This run uses the ASAP7 PDK with modified .lib files. The gates' delay, capacitance and power values were changed, so the results differ from those of the original ASAP7. The other PDK files (.lef, .gds, wire RC) are unchanged.

`config.mk`:
```
export PLATFORM = asap7
export DESIGN_NAME = rsa_stream_ctrl
export DESIGN_NICKNAME = d
export VERILOG_FILES = /design/src/rtl/rsa_ctrl_pkg.sv /design/src/rtl/rsa_byte_shifter.sv /design/src/rtl/rsa_stream_ctrl.sv
export SDC_FILE = /design/constraint.sdc
export NUM_CORES = 2
export LEC_CHECK = 0
export ABC_AREA = 1
export BUFFER_PORTS_ARGS = -buffer_cell BUFx2_ASAP7_75t_R
export CAP_MARGIN = 20
export CORE_ASPECT_RATIO = 1.5
export CORE_MARGIN = 2
export CORE_UTILIZATION = 45
export CORNER = WC
export CTS_BUF_LIST = BUFx16f_ASAP7_75t_R
export CTS_CLUSTER_SIZE = 10
export DETAILED_ROUTE_END_ITERATION = 12
export HOLD_SLACK_MARGIN = 12.0
export MAX_ROUTING_LAYER = M5
export PLACE_DENSITY_LB_ADDON = 0.05
export SETUP_SLACK_MARGIN = 15.0
export SYNTH_ARGS = -nofsm -noshare
export SYNTH_HDL_FRONTEND = slang
export SYNTH_SLANG_ARGS = --single-unit
export WC_NLDM_LIB_FILES = /design/modified/asap7sc7p5t_AO_RVT_SS_nldm_211120.lib /design/modified/asap7sc7p5t_INVBUF_RVT_SS_nldm_220122.lib /design/modified/asap7sc7p5t_OA_RVT_SS_nldm_211120.lib /design/modified/asap7sc7p5t_SIMPLE_RVT_SS_nldm_211120.lib /design/modified/asap7sc7p5t_SEQ_RVT_SS_nldm_220123.lib
```
`constraint.sdc`:
```
# times in ps, capacitances in fF
create_clock -name i_clk -period 640 [get_ports i_clk]
set_input_delay 64 -clock i_clk [delete_from_list [all_inputs] [get_ports i_clk]]
set_output_delay 64 -clock i_clk [all_outputs]
set_load 2 [all_outputs]
```
`src/rtl/rsa_ctrl_pkg.sv`:
```
// Shared types and widths for the RSA byte-stream controller.
package rsa_ctrl_pkg;

  localparam int WORD_W = 256;
  localparam int BYTE_W = 8;

  typedef enum logic [2:0] {
    S_GET_N = 3'd0,
    S_GET_D = 3'd1,
    S_GET_A = 3'd2,
    S_START = 3'd3,
    S_WAIT  = 3'd4,
    S_SEND  = 3'd5
  } state_t;

  function automatic state_t next_rx_state(input state_t s);
    case (s)
      S_GET_N: return S_GET_D;
      S_GET_D: return S_GET_A;
      default: return S_START;
    endcase
  endfunction

endpackage

```
`src/rtl/rsa_byte_shifter.sv`:
```
// Byte-wide shift register: parallel load, shift a byte in at the LSB end,
// or shift out towards the MSB end with zero fill.
module rsa_byte_shifter
  import rsa_ctrl_pkg::*;
#(
  parameter int W = WORD_W
) (
  input  logic              clk_i,
  input  logic              rst_i,
  input  logic              load_i,
  input  logic [W-1:0]      load_data_i,
  input  logic              shift_in_i,
  input  logic              shift_out_i,
  input  logic [BYTE_W-1:0] byte_i,
  output logic [W-1:0]      data_o
);

  logic [W-1:0] data_q;
  logic [W-1:0] data_d;

  // Next value: load has priority over either shift direction.
  always_comb begin
    data_d = data_q;
    if (load_i) begin
      data_d = load_data_i;
    end else if (shift_in_i) begin
      data_d = {data_q[W-BYTE_W-1:0], byte_i};
    end else if (shift_out_i) begin
      data_d = {data_q[W-BYTE_W-1:0], {BYTE_W{1'b0}}};
    end else begin
      data_d = data_q;
    end
  end

  // Storage with synchronous clear.
  always_ff @(posedge clk_i) begin
    if (rst_i) begin
      data_q <= {W{1'b0}};
    end else begin
      data_q <= data_d;
    end
  end

  assign data_o = data_q;

endmodule

```
`src/rtl/rsa_stream_ctrl.sv`:
```
// Sequences one RSA core: assembles N/D/A from an rx byte stream, starts the
// core per block and streams the low result bytes back out MSB-first.
module rsa_stream_ctrl
  import rsa_ctrl_pkg::*;
#(
  parameter int BYTES_IN  = 32,
  parameter int BYTES_OUT = 31
) (
  input  logic              i_clk,
  input  logic              i_rst,
  input  logic [BYTE_W-1:0] i_rx_data,
  input  logic              i_rx_valid,
  output logic              o_rx_ready,
  input  logic              i_rekey,
  output logic [BYTE_W-1:0] o_tx_data,
  output logic              o_tx_valid,
  input  logic              i_tx_ready,
  output logic              o_core_start,
  output logic [WORD_W-1:0] o_core_n,
  output logic [WORD_W-1:0] o_core_d,
  output logic [WORD_W-1:0] o_core_a,
  input  logic [WORD_W-1:0] i_core_a_pow_d,
  input  logic              i_core_finished,
  output logic              o_busy
);

  localparam int         TX_W     = BYTE_W * BYTES_OUT;
  localparam logic [5:0] IN_LAST  = 6'(BYTES_IN - 1);
  localparam logic [5:0] OUT_LAST = 6'(BYTES_OUT - 1);

  state_t          state_q;
  logic [5:0]      cnt_q;
  logic [TX_W-1:0] tx_q;
  logic            in_get_s;
  logic            rekey_s;
  logic            rx_fire_s;
  logic            tx_fire_s;
  logic            tx_load_s;
  logic            unused_s;

  assign in_get_s   = (state_q == S_GET_N) || (state_q == S_GET_D) || (state_q == S_GET_A);
  // A rekey is only honoured between blocks, and that cycle takes no byte.
  assign rekey_s    = (state_q == S_GET_A) && (cnt_q == 6'd0) && i_rekey;
  assign o_rx_ready = in_get_s && !rekey_s && !i_rst;
  assign rx_fire_s  = i_rx_valid && o_rx_ready;

  assign o_tx_valid   = (state_q == S_SEND);
  assign tx_fire_s    = o_tx_valid && i_tx_ready;
  assign tx_load_s    = (state_q == S_WAIT) && i_core_finished;
  assign o_core_start = (state_q == S_START);
  assign o_busy       = (state_q == S_START) || (state_q == S_WAIT) || (state_q == S_SEND);
  assign o_tx_data    = tx_q[TX_W-1 -: BYTE_W];
  assign unused_s     = ^i_core_a_pow_d[WORD_W-1:TX_W];

  // Block sequencing and the shared rx/tx byte counter.
  always_ff @(posedge i_clk) begin
    if (i_rst) begin
      state_q <= S_GET_N;
      cnt_q   <= 6'd0;
    end else begin
      case (state_q)
        S_GET_N, S_GET_D, S_GET_A: begin
          if (rekey_s) begin
            state_q <= S_GET_N;
            cnt_q   <= 6'd0;
          end else if (rx_fire_s) begin
            if (cnt_q == IN_LAST) begin
              cnt_q   <= 6'd0;
              state_q <= next_rx_state(state_q);
            end else begin
              cnt_q <= cnt_q + 6'd1;
            end
          end
        end
        S_START: state_q <= S_WAIT;
        S_WAIT: begin
          if (i_core_finished) begin
            state_q <= S_SEND;
          end
        end
        S_SEND: begin
          if (tx_fire_s) begin
            if (cnt_q == OUT_LAST) begin
              cnt_q   <= 6'd0;
              state_q <= S_GET_A;
            end else begin
              cnt_q <= cnt_q + 6'd1;
            end
          end
        end
        default: begin
          state_q <= S_GET_N;
          cnt_q   <= 6'd0;
        end
      endcase
    end
  end

  rsa_byte_shifter #(.W(WORD_W)) u_rx_n (
    .clk_i(i_clk), .rst_i(i_rst), .load_i(1'b0), .load_data_i({WORD_W{1'b0}}),
    .shift_in_i(rx_fire_s && (state_q == S_GET_N)), .shift_out_i(1'b0),
    .byte_i(i_rx_data), .data_o(o_core_n)
  );

  rsa_byte_shifter #(.W(WORD_W)) u_rx_d (
    .clk_i(i_clk), .rst_i(i_rst), .load_i(1'b0), .load_data_i({WORD_W{1'b0}}),
    .shift_in_i(rx_fire_s && (state_q == S_GET_D)), .shift_out_i(1'b0),
    .byte_i(i_rx_data), .data_o(o_core_d)
  );

  rsa_byte_shifter #(.W(WORD_W)) u_rx_a (
    .clk_i(i_clk), .rst_i(i_rst), .load_i(1'b0), .load_data_i({WORD_W{1'b0}}),
    .shift_in_i(rx_fire_s && (state_q == S_GET_A)), .shift_out_i(1'b0),
    .byte_i(i_rx_data), .data_o(o_core_a)
  );

  rsa_byte_shifter #(.W(TX_W)) u_tx (
    .clk_i(i_clk), .rst_i(i_rst), .load_i(tx_load_s), .load_data_i(i_core_a_pow_d[TX_W-1:0]),
    .shift_in_i(1'b0), .shift_out_i(tx_fire_s),
    .byte_i({BYTE_W{1'b0}}), .data_o(tx_q)
  );

endmodule

```
`asap7_excerpts/config.mk`:
```
# From asap7/config.mk (excerpt)
# The design's config.mk overrides what is set with ?=.
export DONT_USE_CELLS          = *x1p*_ASAP7* *xp*_ASAP7*
export DONT_USE_CELLS          += SDF* ICG*
export PLACE_DENSITY ?= 0.60
export MIN_ROUTING_LAYER       ?= M2
export MIN_CLK_ROUTING_LAYER   ?= M4
export MAX_ROUTING_LAYER       ?= M7
```
`asap7_excerpts/tech.lef`:
```
# From asap7/lef/asap7_tech_1x_201209.lef (excerpt)
LAYER M1
  TYPE ROUTING ;
  DIRECTION VERTICAL ;
  PITCH 0.036 ;
  WIDTH 0.018 ;
END M1
LAYER M2
  TYPE ROUTING ;
  DIRECTION HORIZONTAL ;
  WIDTH 0.018 ;
  PITCH 0.045 0.036 ;
END M2
LAYER M3
  TYPE ROUTING ;
  DIRECTION VERTICAL ;
  PITCH 0.036 ;
  WIDTH 0.018 ;
END M3
LAYER M4
  TYPE ROUTING ;
  DIRECTION HORIZONTAL ;
  PITCH 0.048 ;
  WIDTH 0.024 ;
END M4
LAYER M5
  TYPE ROUTING ;
  DIRECTION VERTICAL ;
  PITCH 0.048 ;
  WIDTH 0.024 ;
END M5
LAYER M6
  TYPE ROUTING ;
  DIRECTION HORIZONTAL ;
  PITCH 0.064 ;
  WIDTH 0.032 ;
END M6
LAYER M7
  TYPE ROUTING ;
  DIRECTION VERTICAL ;
  PITCH 0.064 ;
  WIDTH 0.032 ;
  TYPE ROUTING ;
  DIRECTION VERTICAL ;
END M7
# From asap7/lef/asap7sc7p5t_28_R_1x_220121a.lef (excerpt)
SITE asap7sc7p5t
  CLASS CORE ;
  SIZE 0.054 BY 0.270 ;
END asap7sc7p5t
```
`asap7_excerpts/setRC.tcl`:
```
# From asap7/setRC.tcl (excerpt)
# kohm/um and fF/um, for estimates until the routed wires are extracted.
set_layer_rc -layer M2 -resistance 4.62311E-02 -capacitance 1.84542E-01
set_layer_rc -layer M3 -resistance 3.63251E-02 -capacitance 1.53955E-01
set_layer_rc -layer M4 -resistance 2.03083E-02 -capacitance 1.89434E-01
set_layer_rc -layer M5 -resistance 1.93005E-02 -capacitance 1.71593E-01
set_layer_rc -layer M6 -resistance 1.18619E-02 -capacitance 1.76146E-01
set_layer_rc -layer M7 -resistance 1.25311E-02 -capacitance 1.47030E-01
set_wire_rc -signal -resistance 3.23151E-02 -capacitance 1.73323E-01
set_wire_rc -clock -resistance 5.13971E-02 -capacitance 1.44549E-01
```
`asap7_excerpts/modified/cells.lib`:
```
/* modified .lib (not the original values) */
/* An excerpt, not the whole library; the values are the modified ones that the flow read. It holds,
   for a selection of cell families, the type with the most instances after synthesis. It also
   covers part of the worst setup path after synthesis. Delay tables are given for some arcs of that
   path, cut to the rows and columns near its slews and loads. Further tables are examples, with
   their first few index points only. Units and nominal conditions, the same in each file, are given
   once. Everything else is left out. */
/* /design/modified/asap7sc7p5t_AO_RVT_SS_nldm_211120.lib (modified) */
library (asap7sc7p5t_AO_RVT_SS_nldm_211120) {
  delay_model : table_lookup;
  capacitive_load_unit (1,ff);
  leakage_power_unit : "1pW";
  time_unit : "1ps";
  voltage_unit : "1V";
  input_threshold_pct_fall : 50;
  input_threshold_pct_rise : 50;
  nom_voltage : 0.63;
  output_threshold_pct_fall : 50;
  output_threshold_pct_rise : 50;
  slew_lower_threshold_pct_fall : 10;
  slew_lower_threshold_pct_rise : 10;
  slew_upper_threshold_pct_fall : 90;
  slew_upper_threshold_pct_rise : 90;
  lu_table_template (delay_template_7x7_x1) {
    variable_1 : input_net_transition;
    variable_2 : total_output_net_capacitance;
  }
  cell (AO21x1_ASAP7_75t_R) {
    area : 0.08748;
    leakage_power () {
      value : 893.519;
    }
    pin (Y) {
      direction : output;
      function : "(A1 * A2) + (B)";
    }
    pin (A1) {
      direction : input;
      capacitance : 0.694583;
    }
    pin (A2) {
      direction : input;
      capacitance : 0.71314;
    }
    pin (B) {
      direction : input;
      capacitance : 0.71434;
    }
  }
  cell (AO21x2_ASAP7_75t_R) {
    area : 0.10206;
    pin (Y) {
      direction : output;
      function : "(A1 * A2) + (B)";
      timing () {
        related_pin : "A1";
        timing_sense : positive_unate;
        timing_type : combinational;
        cell_fall (delay_template_7x7_x1) {
          index_1 ("20, 40, 80");
          index_2 ("2.88, 5.76");
          values ( \
            "44.0131, 52.2888", \
            "50.2051, 58.2358", \
            "60.4397, 68.8398" \
          );
        }
      }
    }
    pin (A1) {
      direction : input;
      capacitance : 0.695187;
    }
    pin (A2) {
      direction : input;
      capacitance : 0.715076;
    }
    pin (B) {
      direction : input;
      capacitance : 0.715889;
    }
  }
}
/* /design/modified/asap7sc7p5t_INVBUF_RVT_SS_nldm_220122.lib (modified) */
library (asap7sc7p5t_INVBUF_RVT_SS_nldm_211120) {
  lu_table_template (delay_template_7x7_x1) {
    variable_1 : input_net_transition;
    variable_2 : total_output_net_capacitance;
  }
  cell (BUFx2_ASAP7_75t_R) {
    area : 0.0729;
    leakage_power () {
      value : 1282.41;
    }
    pin (Y) {
      direction : output;
      function : "A";
    }
    pin (A) {
      direction : input;
      capacitance : 0.57741;
    }
  }
  cell (BUFx6f_ASAP7_75t_R) {
    area : 0.1458;
    pin (Y) {
      direction : output;
      function : "A";
      timing () {
        related_pin : "A";
        timing_sense : positive_unate;
        timing_type : combinational;
        cell_fall (delay_template_7x7_x1) {
          index_1 ("5, 10, 20, 40");
          index_2 ("5.76, 11.52");
          values ( \
            "34.0571, 41.2107", \
            "36.3767, 43.468", \
            "40.8845, 48.0544", \
            "49.6522, 56.7845" \
          );
        }
      }
    }
    pin (A) {
      direction : input;
      capacitance : 1.27593;
    }
  }
  cell (INVx1_ASAP7_75t_R) {
    area : 0.04374;
    leakage_power () {
      value : 374.794;
    }
    pin (Y) {
      direction : output;
      function : "!A";
      timing () {
        related_pin : "A";
        timing_sense : negative_unate;
        timing_type : combinational;
        cell_rise (delay_template_7x7_x1) {
          index_1 ("5, 10, 20");
          index_2 ("0.72, 1.44, 2.88");
          values ( \
            "9.24051, 13.5997, 22.2072", \
            "10.8861, 15.2753, 23.8927", \
            "14.1453, 18.6268, 27.2635" \
          );
        }
      }
    }
    pin (A) {
      direction : input;
      capacitance : 0.578766;
    }
  }
}
/* /design/modified/asap7sc7p5t_OA_RVT_SS_nldm_211120.lib (modified) */
library (asap7sc7p5t_OA_RVT_SS_nldm_211120) {
  lu_table_template (delay_template_7x7_x1) {
    variable_1 : input_net_transition;
    variable_2 : total_output_net_capacitance;
  }
  power_lut_template (power_template_7x7_x1) {
    variable_1 : input_transition_time;
    variable_2 : total_output_net_capacitance;
  }
  cell (OAI21x1_ASAP7_75t_R) {
    area : 0.11664;
    leakage_power () {
      value : 992.789;
    }
    pin (Y) {
      direction : output;
      function : "(!A1 * !A2) + (!B)";
      timing () {
        related_pin : "A2";
        timing_sense : negative_unate;
        timing_type : combinational;
        cell_fall (delay_template_7x7_x1) {
          index_1 ("5, 10, 20, 40");
          index_2 ("0.72, 1.44, 2.88, 5.76");
          values ( \
            "9.52406, 12.2991, 17.796, 28.7339", \
            "10.7514, 13.5352, 19.0266, 29.9889", \
            "12.9808, 15.8775, 21.3429, 32.33", \
            "16.4304, 19.7743, 25.915, 37.0217" \
          );
        }
      }
      internal_power () {
        related_pin : "B";
        when : "(!A1 * A2)";
        rise_power (power_template_7x7_x1) {
          index_1 ("5, 10, 20");
          index_2 ("0.72, 1.44");
          values ( \
            "0.221266, 0.224035", \
            "0.217333, 0.220096", \
            "0.212029, 0.21575" \
          );
        }
      }
    }
    pin (A1) {
      direction : input;
      capacitance : 1.01796;
    }
    pin (A2) {
      direction : input;
      capacitance : 0.865623;
    }
    pin (B) {
      direction : input;
      capacitance : 1.15588;
    }
  }
}
/* /design/modified/asap7sc7p5t_SIMPLE_RVT_SS_nldm_211120.lib (modified) */
library (asap7sc7p5t_SIMPLE_RVT_SS_nldm_211120) {
  lu_table_template (delay_template_7x7_x1) {
    variable_1 : input_net_transition;
    variable_2 : total_output_net_capacitance;
  }
  power_lut_template (power_template_7x7_x1) {
    variable_1 : input_transition_time;
    variable_2 : total_output_net_capacitance;
  }
  cell (AND2x2_ASAP7_75t_R) {
    area : 0.08748;
    leakage_power () {
      value : 2303.63;
    }
    pin (Y) {
      direction : output;
      function : "(A * B)";
      timing () {
        related_pin : "B";
        timing_sense : positive_unate;
        timing_type : combinational;
        cell_fall (delay_template_7x7_x1) {
          index_1 ("10, 20, 40");
          index_2 ("1.44, 2.88");
          values ( \
            "27.7227, 32.0497", \
            "31.0119, 35.3366", \
            "37.637, 41.8825" \
          );
        }
      }
    }
    pin (A) {
      direction : input;
      capacitance : 0.474346;
    }
    pin (B) {
      direction : input;
      capacitance : 0.519811;
    }
  }
  cell (NAND2x1_ASAP7_75t_R) {
    area : 0.08748;
    leakage_power () {
      value : 989.303;
    }
    pin (Y) {
      direction : output;
      function : "(!A) + (!B)";
      timing () {
        related_pin : "B";
        timing_sense : negative_unate;
        timing_type : combinational;
        cell_rise (delay_template_7x7_x1) {
          index_1 ("20, 40, 80");
          index_2 ("0.72, 1.44");
          values ( \
            "21.0576, 26.7836", \
            "27.7266, 35.2652", \
            "36.9277, 47.1746" \
          );
        }
      }
    }
    pin (A) {
      direction : input;
      capacitance : 1.18387;
    }
    pin (B) {
      direction : input;
      capacitance : 1.18329;
    }
  }
  cell (NOR2x1_ASAP7_75t_R) {
    area : 0.08748;
    leakage_power () {
      value : 865.619;
    }
    pin (Y) {
      direction : output;
      function : "(!A * !B)";
      timing () {
        related_pin : "A";
        timing_sense : negative_unate;
        timing_type : combinational;
        cell_rise (delay_template_7x7_x1) {
          index_1 ("5, 10, 20");
          index_2 ("0.72, 1.44, 2.88");
          values ( \
            "11.9924, 15.9915, 23.9024", \
            "13.396, 17.4248, 25.3682", \
            "15.8259, 19.8847, 27.8765" \
          );
        }
      }
      internal_power () {
        related_pin : "B";
        rise_power (power_template_7x7_x1) {
          index_1 ("5, 10, 20");
          index_2 ("0.72, 1.44, 2.88");
          values ( \
            "0.103857, 0.105368, 0.106198", \
            "0.101072, 0.102885, 0.104402", \
            "0.0988256, 0.100301, 0.102565" \
          );
        }
      }
    }
    pin (A) {
      direction : input;
      capacitance : 1.05303;
    }
    pin (B) {
      direction : input;
      capacitance : 1.07033;
    }
  }
  cell (OR3x1_ASAP7_75t_R) {
    area : 0.08748;
    pin (Y) {
      direction : output;
      function : "(A) + (B) + (C)";
      timing () {
        related_pin : "A";
        timing_sense : positive_unate;
        timing_type : combinational;
        cell_fall (delay_template_7x7_x1) {
          index_1 ("10, 20, 40");
          index_2 ("0.72, 1.44, 2.88");
          values ( \
            "28.2988, 32.112, 38.3452", \
            "29.8264, 33.6387, 39.8627", \
            "33.6516, 37.4402, 43.6678" \
          );
        }
      }
    }
    pin (A) {
      direction : input;
      capacitance : 0.527212;
    }
    pin (B) {
      direction : input;
      capacitance : 0.490467;
    }
    pin (C) {
      direction : input;
      capacitance : 0.490967;
    }
  }
  cell (OR4x1_ASAP7_75t_R) {
    area : 0.10206;
    leakage_power () {
      value : 568.123;
    }
    pin (Y) {
      direction : output;
      function : "(A) + (B) + (C) + (D)";
    }
    pin (A) {
      direction : input;
      capacitance : 0.531828;
    }
    pin (B) {
      direction : input;
      capacitance : 0.489485;
    }
    pin (C) {
      direction : input;
      capacitance : 0.485619;
    }
    pin (D) {
      direction : input;
      capacitance : 0.503948;
    }
  }
  cell (XOR2x2_ASAP7_75t_R) {
    area : 0.16038;
    leakage_power () {
      value : 2633.22;
    }
    pin (Y) {
      direction : output;
      function : "(A * !B) + (!A * B)";
      timing () {
        related_pin : "A";
        timing_sense : positive_unate;
        timing_type : combinational;
        when : "!B";
        cell_rise (delay_template_7x7_x1) {
          index_1 ("5, 10, 20");
          index_2 ("1.44, 2.88");
          values ( \
            "22.3537, 26.4854", \
            "23.3393, 27.4622", \
            "25.0373, 29.16" \
          );
        }
      }
    }
    pin (A) {
      direction : input;
      capacitance : 0.838782;
    }
    pin (B) {
      direction : input;
      capacitance : 0.892144;
    }
  }
}
/* /design/modified/asap7sc7p5t_SEQ_RVT_SS_nldm_220123.lib (modified) */
library (asap7sc7p5t_SEQ_RVT_SS_nldm_220123) {
  lu_table_template (delay_template_7x7) {
    variable_1 : input_net_transition;
    variable_2 : total_output_net_capacitance;
  }
  power_lut_template (passive_power_template_7x1) {
    variable_1 : input_transition_time;
  }
  cell (DFFHQNx1_ASAP7_75t_R) {
    area : 0.2916;
    leakage_power () {
      value : 1605.6;
    }
    pin (QN) {
      direction : output;
      function : "IQN";
      timing () {
        related_pin : "CLK";
        timing_sense : non_unate;
        timing_type : rising_edge;
        cell_fall (delay_template_7x7) {
          index_1 ("5, 10");
          index_2 ("2.88, 5.76, 11.52");
          values ( \
            "112.912, 136.711, 175.71", \
            "115.189, 138.995, 177.987" \
          );
        }
      }
    }
    pin (CLK) {
      direction : input;
      capacitance : 0.491302;
      internal_power () {
        when : "(!D * !QN)";
        fall_power (passive_power_template_7x1) {
          index_1 ("5, 10");
          values ( \
            "0.266268, 0.265027" \
          );
        }
      }
    }
    pin (D) {
      direction : input;
      capacitance : 0.577199;
    }
    ff (IQN,IQNN) {
      clocked_on : "CLK";
      next_state : "!D";
    }
  }
}
```
Results with the modified .lib:
# Use of the excerpt's cells after synthesis
[synth_cell_usage]
columns = ["cell_type", "count", "total_area_um2"]
rows = [
  ["INVx1", 1546, 67.622],
  ["DFFHQNx1", 1025, 298.890],
  ["NOR2x1", 789, 69.022],
  ["OAI21x1", 786, 91.679],
  ["OR4x1", 515, 52.561],
  ["AND2x2", 492, 43.040],
  ["BUFx2", 366, 26.681],
  ["AO21x1", 241, 21.083],
  ["OR3x1", 29, 2.537],
  ["NAND2x1", 14, 1.225],
  ["BUFx6f", 9, 1.312],
  ["XOR2x2", 2, 0.321],
  ["AO21x2", 1, 0.102],
  ["types not in the excerpt (16)", 646, 68.220],
  ["total", 6461, 744.294],
]

# Worst setup path after synthesis, arc by arc
# No wires, ideal clock.
[synth_path_start]
path_kind = "reg2reg"
launch_clock_arrival_ps = 0.0
[synth_arcs]
columns = ["cell_type", "pins", "edges", "input_slew_ps", "load_cap_fF", "cell_delay_ps"]
rows = [
  ["DFFHQNx1", "CLK->QN", "rise->fall", 0.0, 3.30, 114.1],
  ["NAND2x1", "B->Y", "fall->rise", 73.6, 1.02, 39.6],
  ["OR2x2", "A->Y", "rise->rise", 44.9, 2.40, 30.5],
  ["OAI21x1", "A2->Y", "rise->fall", 16.9, 2.42, 18.9],
  ["AO21x2", "A1->Y", "fall->fall", 27.1, 3.18, 47.1],
  ["OR3x1", "A->Y", "fall->fall", 26.0, 1.27, 33.9],
  ["BUFx6f", "A->Y", "fall->fall", 16.9, 7.11, 41.2],
  ["BUFx4f", "A->Y", "fall->fall", 24.4, 7.11, 50.0],
  ["BUFx3", "A->Y", "fall->fall", 31.7, 5.20, 53.5],
  ["AND2x2", "B->Y", "fall->fall", 31.6, 1.05, 33.7],
  ["NOR2x1", "A->Y", "fall->rise", 13.1, 0.58, 13.3],
]
[synth_path_end]
arrival_ps = 475.8
required_ps = 602.7
slack_ps = 126.9

Results with the modified .lib:
==> flow_metrics.env <==
export IMPL_cp_cell_sequence="BUFx3, OR3x1, INVx2, NAND2x2, INVx11, BUFx24, BUFx24, BUFx24, AO21x1, OA21x2, BUFx2, OA21x2"
export IMPL_grt_pass1_wl_mm=31.8
export IMPL_cts_sinks=1025
export IMPL_hold_violations=0
export IMPL_vias=58421
export IMPL_fin_nets=8341
export IMPL_crit_slowest_cell="DFFHQNx1"
export IMPL_start_kind="flop"
export IMPL_clk_pin_slew_ps=22
export IMPL_routedWlPerCell_um=2.59
export IMPL_die_x_um=37.2
export IMPL_synth_cell_types=29
export IMPL_gr_total_overflow=0
export IMPL_rows=183
export IMPL_antenna_cells=0
export IMPL_syn_avg_cell_area_sq_um=0.115
export IMPL_area_growth_pct=23.4
export IMPL_total_power_mw=2.42
export IMPL_p_leak_nw=8570
export IMPL_design_area_sq_um=918
export IMPL_path_common_cell="BUFx24"
export IMPL_whs_ps=31.3
export IMPL_yosysTopAreaCell="DFFHQNx1"
export IMPL_power_density_nw_per_um2=2640
export IMPL_dp_hpwl_mm=15.2
export IMPL_drive_above_1_share_pct=38.5
export IMPL_vias_per_cell=6.84
export IMPL_ant_nets=0
export IMPL_setup_viol=0
export IMPL_cts_root_buf="BUFx16f"
export IMPL_grt_util_all_layers_pct=16.4
export IMPL_arrival_ps=779
export IMPL_post_route_util_pct=56.1
export IMPL_cts_tree="built"
export IMPL_dieArea_sq_um=2000
export IMPL_postRouteWirelength_mm=22.1
export IMPL_io_pins=1050
export IMPL_rsz0062_at_grt="yes"
export IMPL_place_gp_congestion=0.662
export IMPL_endpoint_kind="flop"
export IMPL_dp_cells=7572
export IMPL_cap_violations=0
export IMPL_ys_seq_area_share_pct=40.2
export IMPL_tns_ps=0
export IMPL_die_h_um=53.8
export IMPL_grt_pass1_vias=52499
export IMPL_yosys_register_bits=1025
export IMPL_cts_buffers=112
export IMPL_critPathRequiredTime_ps=804
export IMPL_timing_critical_path_buf_inv=7
export IMPL_drtIter0Drc=899
export IMPL_cts_path_max_buffers=3
export IMPL_initial_core_util_pct=45.5
export IMPL_netlist_area_leader_share_pct=40.2
export IMPL_maxSlewHeadroom_pct=2.80
export IMPL_synth_nets=6731
export IMPL_syn_cell_area_sq_um=744
export IMPL_crit_type="flop to flop"
export IMPL_status="finished clean"
export IMPL_insertion_delay_ps=190
export IMPL_drc=0
export IMPL_grt_start_max_net_pins=199
export IMPL_synth_warnings=1
export IMPL_synthTopCellsByArea="DFFHQNx1, OAI21x1, NOR2x1, INVx1, OR4x1"
export IMPL_max_slew_worst_pin_slew_ps=311
export IMPL_critPathMaxStageDelay_ps=104
export IMPL_port_buffers=1041
export IMPL_skew_ps=23.9
export IMPL_vdd_drop_max_uv=2760
export IMPL_max_freq_mhz=1630
export IMPL_cts_max_level=3
export IMPL_worst_slack_ps=24.8
export IMPL_crit_fanout=25
export IMPL_hold_class="input port to flop"
export IMPL_fin_crit_sh_pct=96.1
export IMPL_n_fill_cell=9138
export IMPL_placed_area_sq_um=810
export IMPL_drt_pass1_iterations=4
export IMPL_pre_cts_ws_ps=23.7
export IMPL_core_sq_um=1640
export IMPL_syn_inst=6461
export IMPL_critical_path_top_delay_family="buffers and inverters"
export IMPL_fin_cells=8535
export IMPL_layout_min_cycle_time_ps=615
export IMPL_final_max_slew_viol_count=0
## synth_stat cells, drive strengths merged
cell type	count
AOI22	1
OAI21	786
OR4	515
BUF	513
AOI21	16
NOR3	2
NAND2	15
OR3	29
AND2	493
DFFHQN	1025
XOR2	2
OR2	2
AO21	242
NOR2	790
AND3	12
OA21	467
INV	1551
## timing repair
item	4_1_cts	5_1_grt
cloned	6	15
resized for setup	15	35
setup buffers	11	13
pin swaps	4	4
endpoints found under the setup margin	39	819
hold endpoints to repair	294	0
hold buffers	795	0
## cell usage in the layout, fill, tap and decap left out, types with 2 or more instances in the layout
cell type / count
AND2x2: 492
AND3x1: 12
AO21x1: 241
AOI21x1: 16
BUFx10: 16
BUFx12f: 8
BUFx16f: 132
BUFx2: 1879
BUFx24: 18
BUFx3: 20
BUFx5: 10
BUFx6f: 35
BUFx8: 3
CKINVDCx14: 3
CKINVDCx20: 2
DFFHQNx1: 1025
INVx1: 1543
INVx2: 4
INVx4: 3
NAND2x1: 14
NOR2x1: 789
NOR3x2: 2
OA21x2: 467
OAI21x1: 786
OR2x2: 2
OR3x1: 28
OR4x1: 515
XOR2x2: 2
## cell type report
class	count	area (sq um)	area share, %
Clock buffer	113	36.2	3.95
Clock inverter	7	3.09	0.337
Inverter	1551	68.2	7.42
Multi-Input combinational cell	3372	334	36.3
Sequential cell	1025	299	32.5
Tap cell	458	13.4	1.45
Timing Repair Buffer	2009	165	18.0
## per-layer routing
| layer | global-route usage [%] | part of all wire, % | up-vias | wire (um) |
|---|---|---|---|---|
| M4 | 9.82 | 18 | 646 | 4040 |
| M1 | - | - | 23128 | - |
| M3 | 22.4 | 43 | 3660 | 9400 |
| M6 | - | 0 | 0 | 0 |
| M7 | - | 0 | - | 0 |
| M5 | 2.91 | 3.4 | 0 | 747 |
| M2 | 27.3 | 36 | 30987 | 7930 |
## logic make-up after synthesis
logic type      after synthesis  share of synthesized area [%]
flops                      1025                           40.2
simple gates               1858                           22.9
xor+xnor                      2                         0.0431
buf+inv                    2064                           15.1
compound gates             1512                           21.8
## tightest hold or removal path, stage by stage
cell    delay [ps]
BUFx2           29
BUFx2           34
BUFx2           42
OR4x1           20
INVx1            9
NOR2x1          13
## power breakdown
group / switching (mW) / internal, mW / leakage [nW] / total, mW
clock: 0.676 / 0.538 / 563 / 1.21
sequential: 0.00608 / 0.900 / 1340 / 0.907
combinational: 0.201 / 0.0919 / 6670 / 0.300
## sequential cells by signal, summed over array words and instances (netlist names)
register,flops
cnt_q,6
state_q,3
u_rx_a.data_o,256
u_rx_d.data_o,256
u_rx_n.data_o,256
u_tx.data_o,248
## final timing paths
kind                                   startpoint                end  slack [ps]  cells past startpoint
worst max-delay path                   state_q[2]   u_tx.data_o[163]          25                     12
worst min-delay path                 i_rx_data[6]   u_rx_d.data_o[6]          31                      6
worst max register to register         state_q[2]   u_tx.data_o[163]          25                     12
worst min register to register  u_rx_a.data_o[76]  u_rx_a.data_o[84]          97                      3
Note: power is estimated with default switching activity, not from simulation.
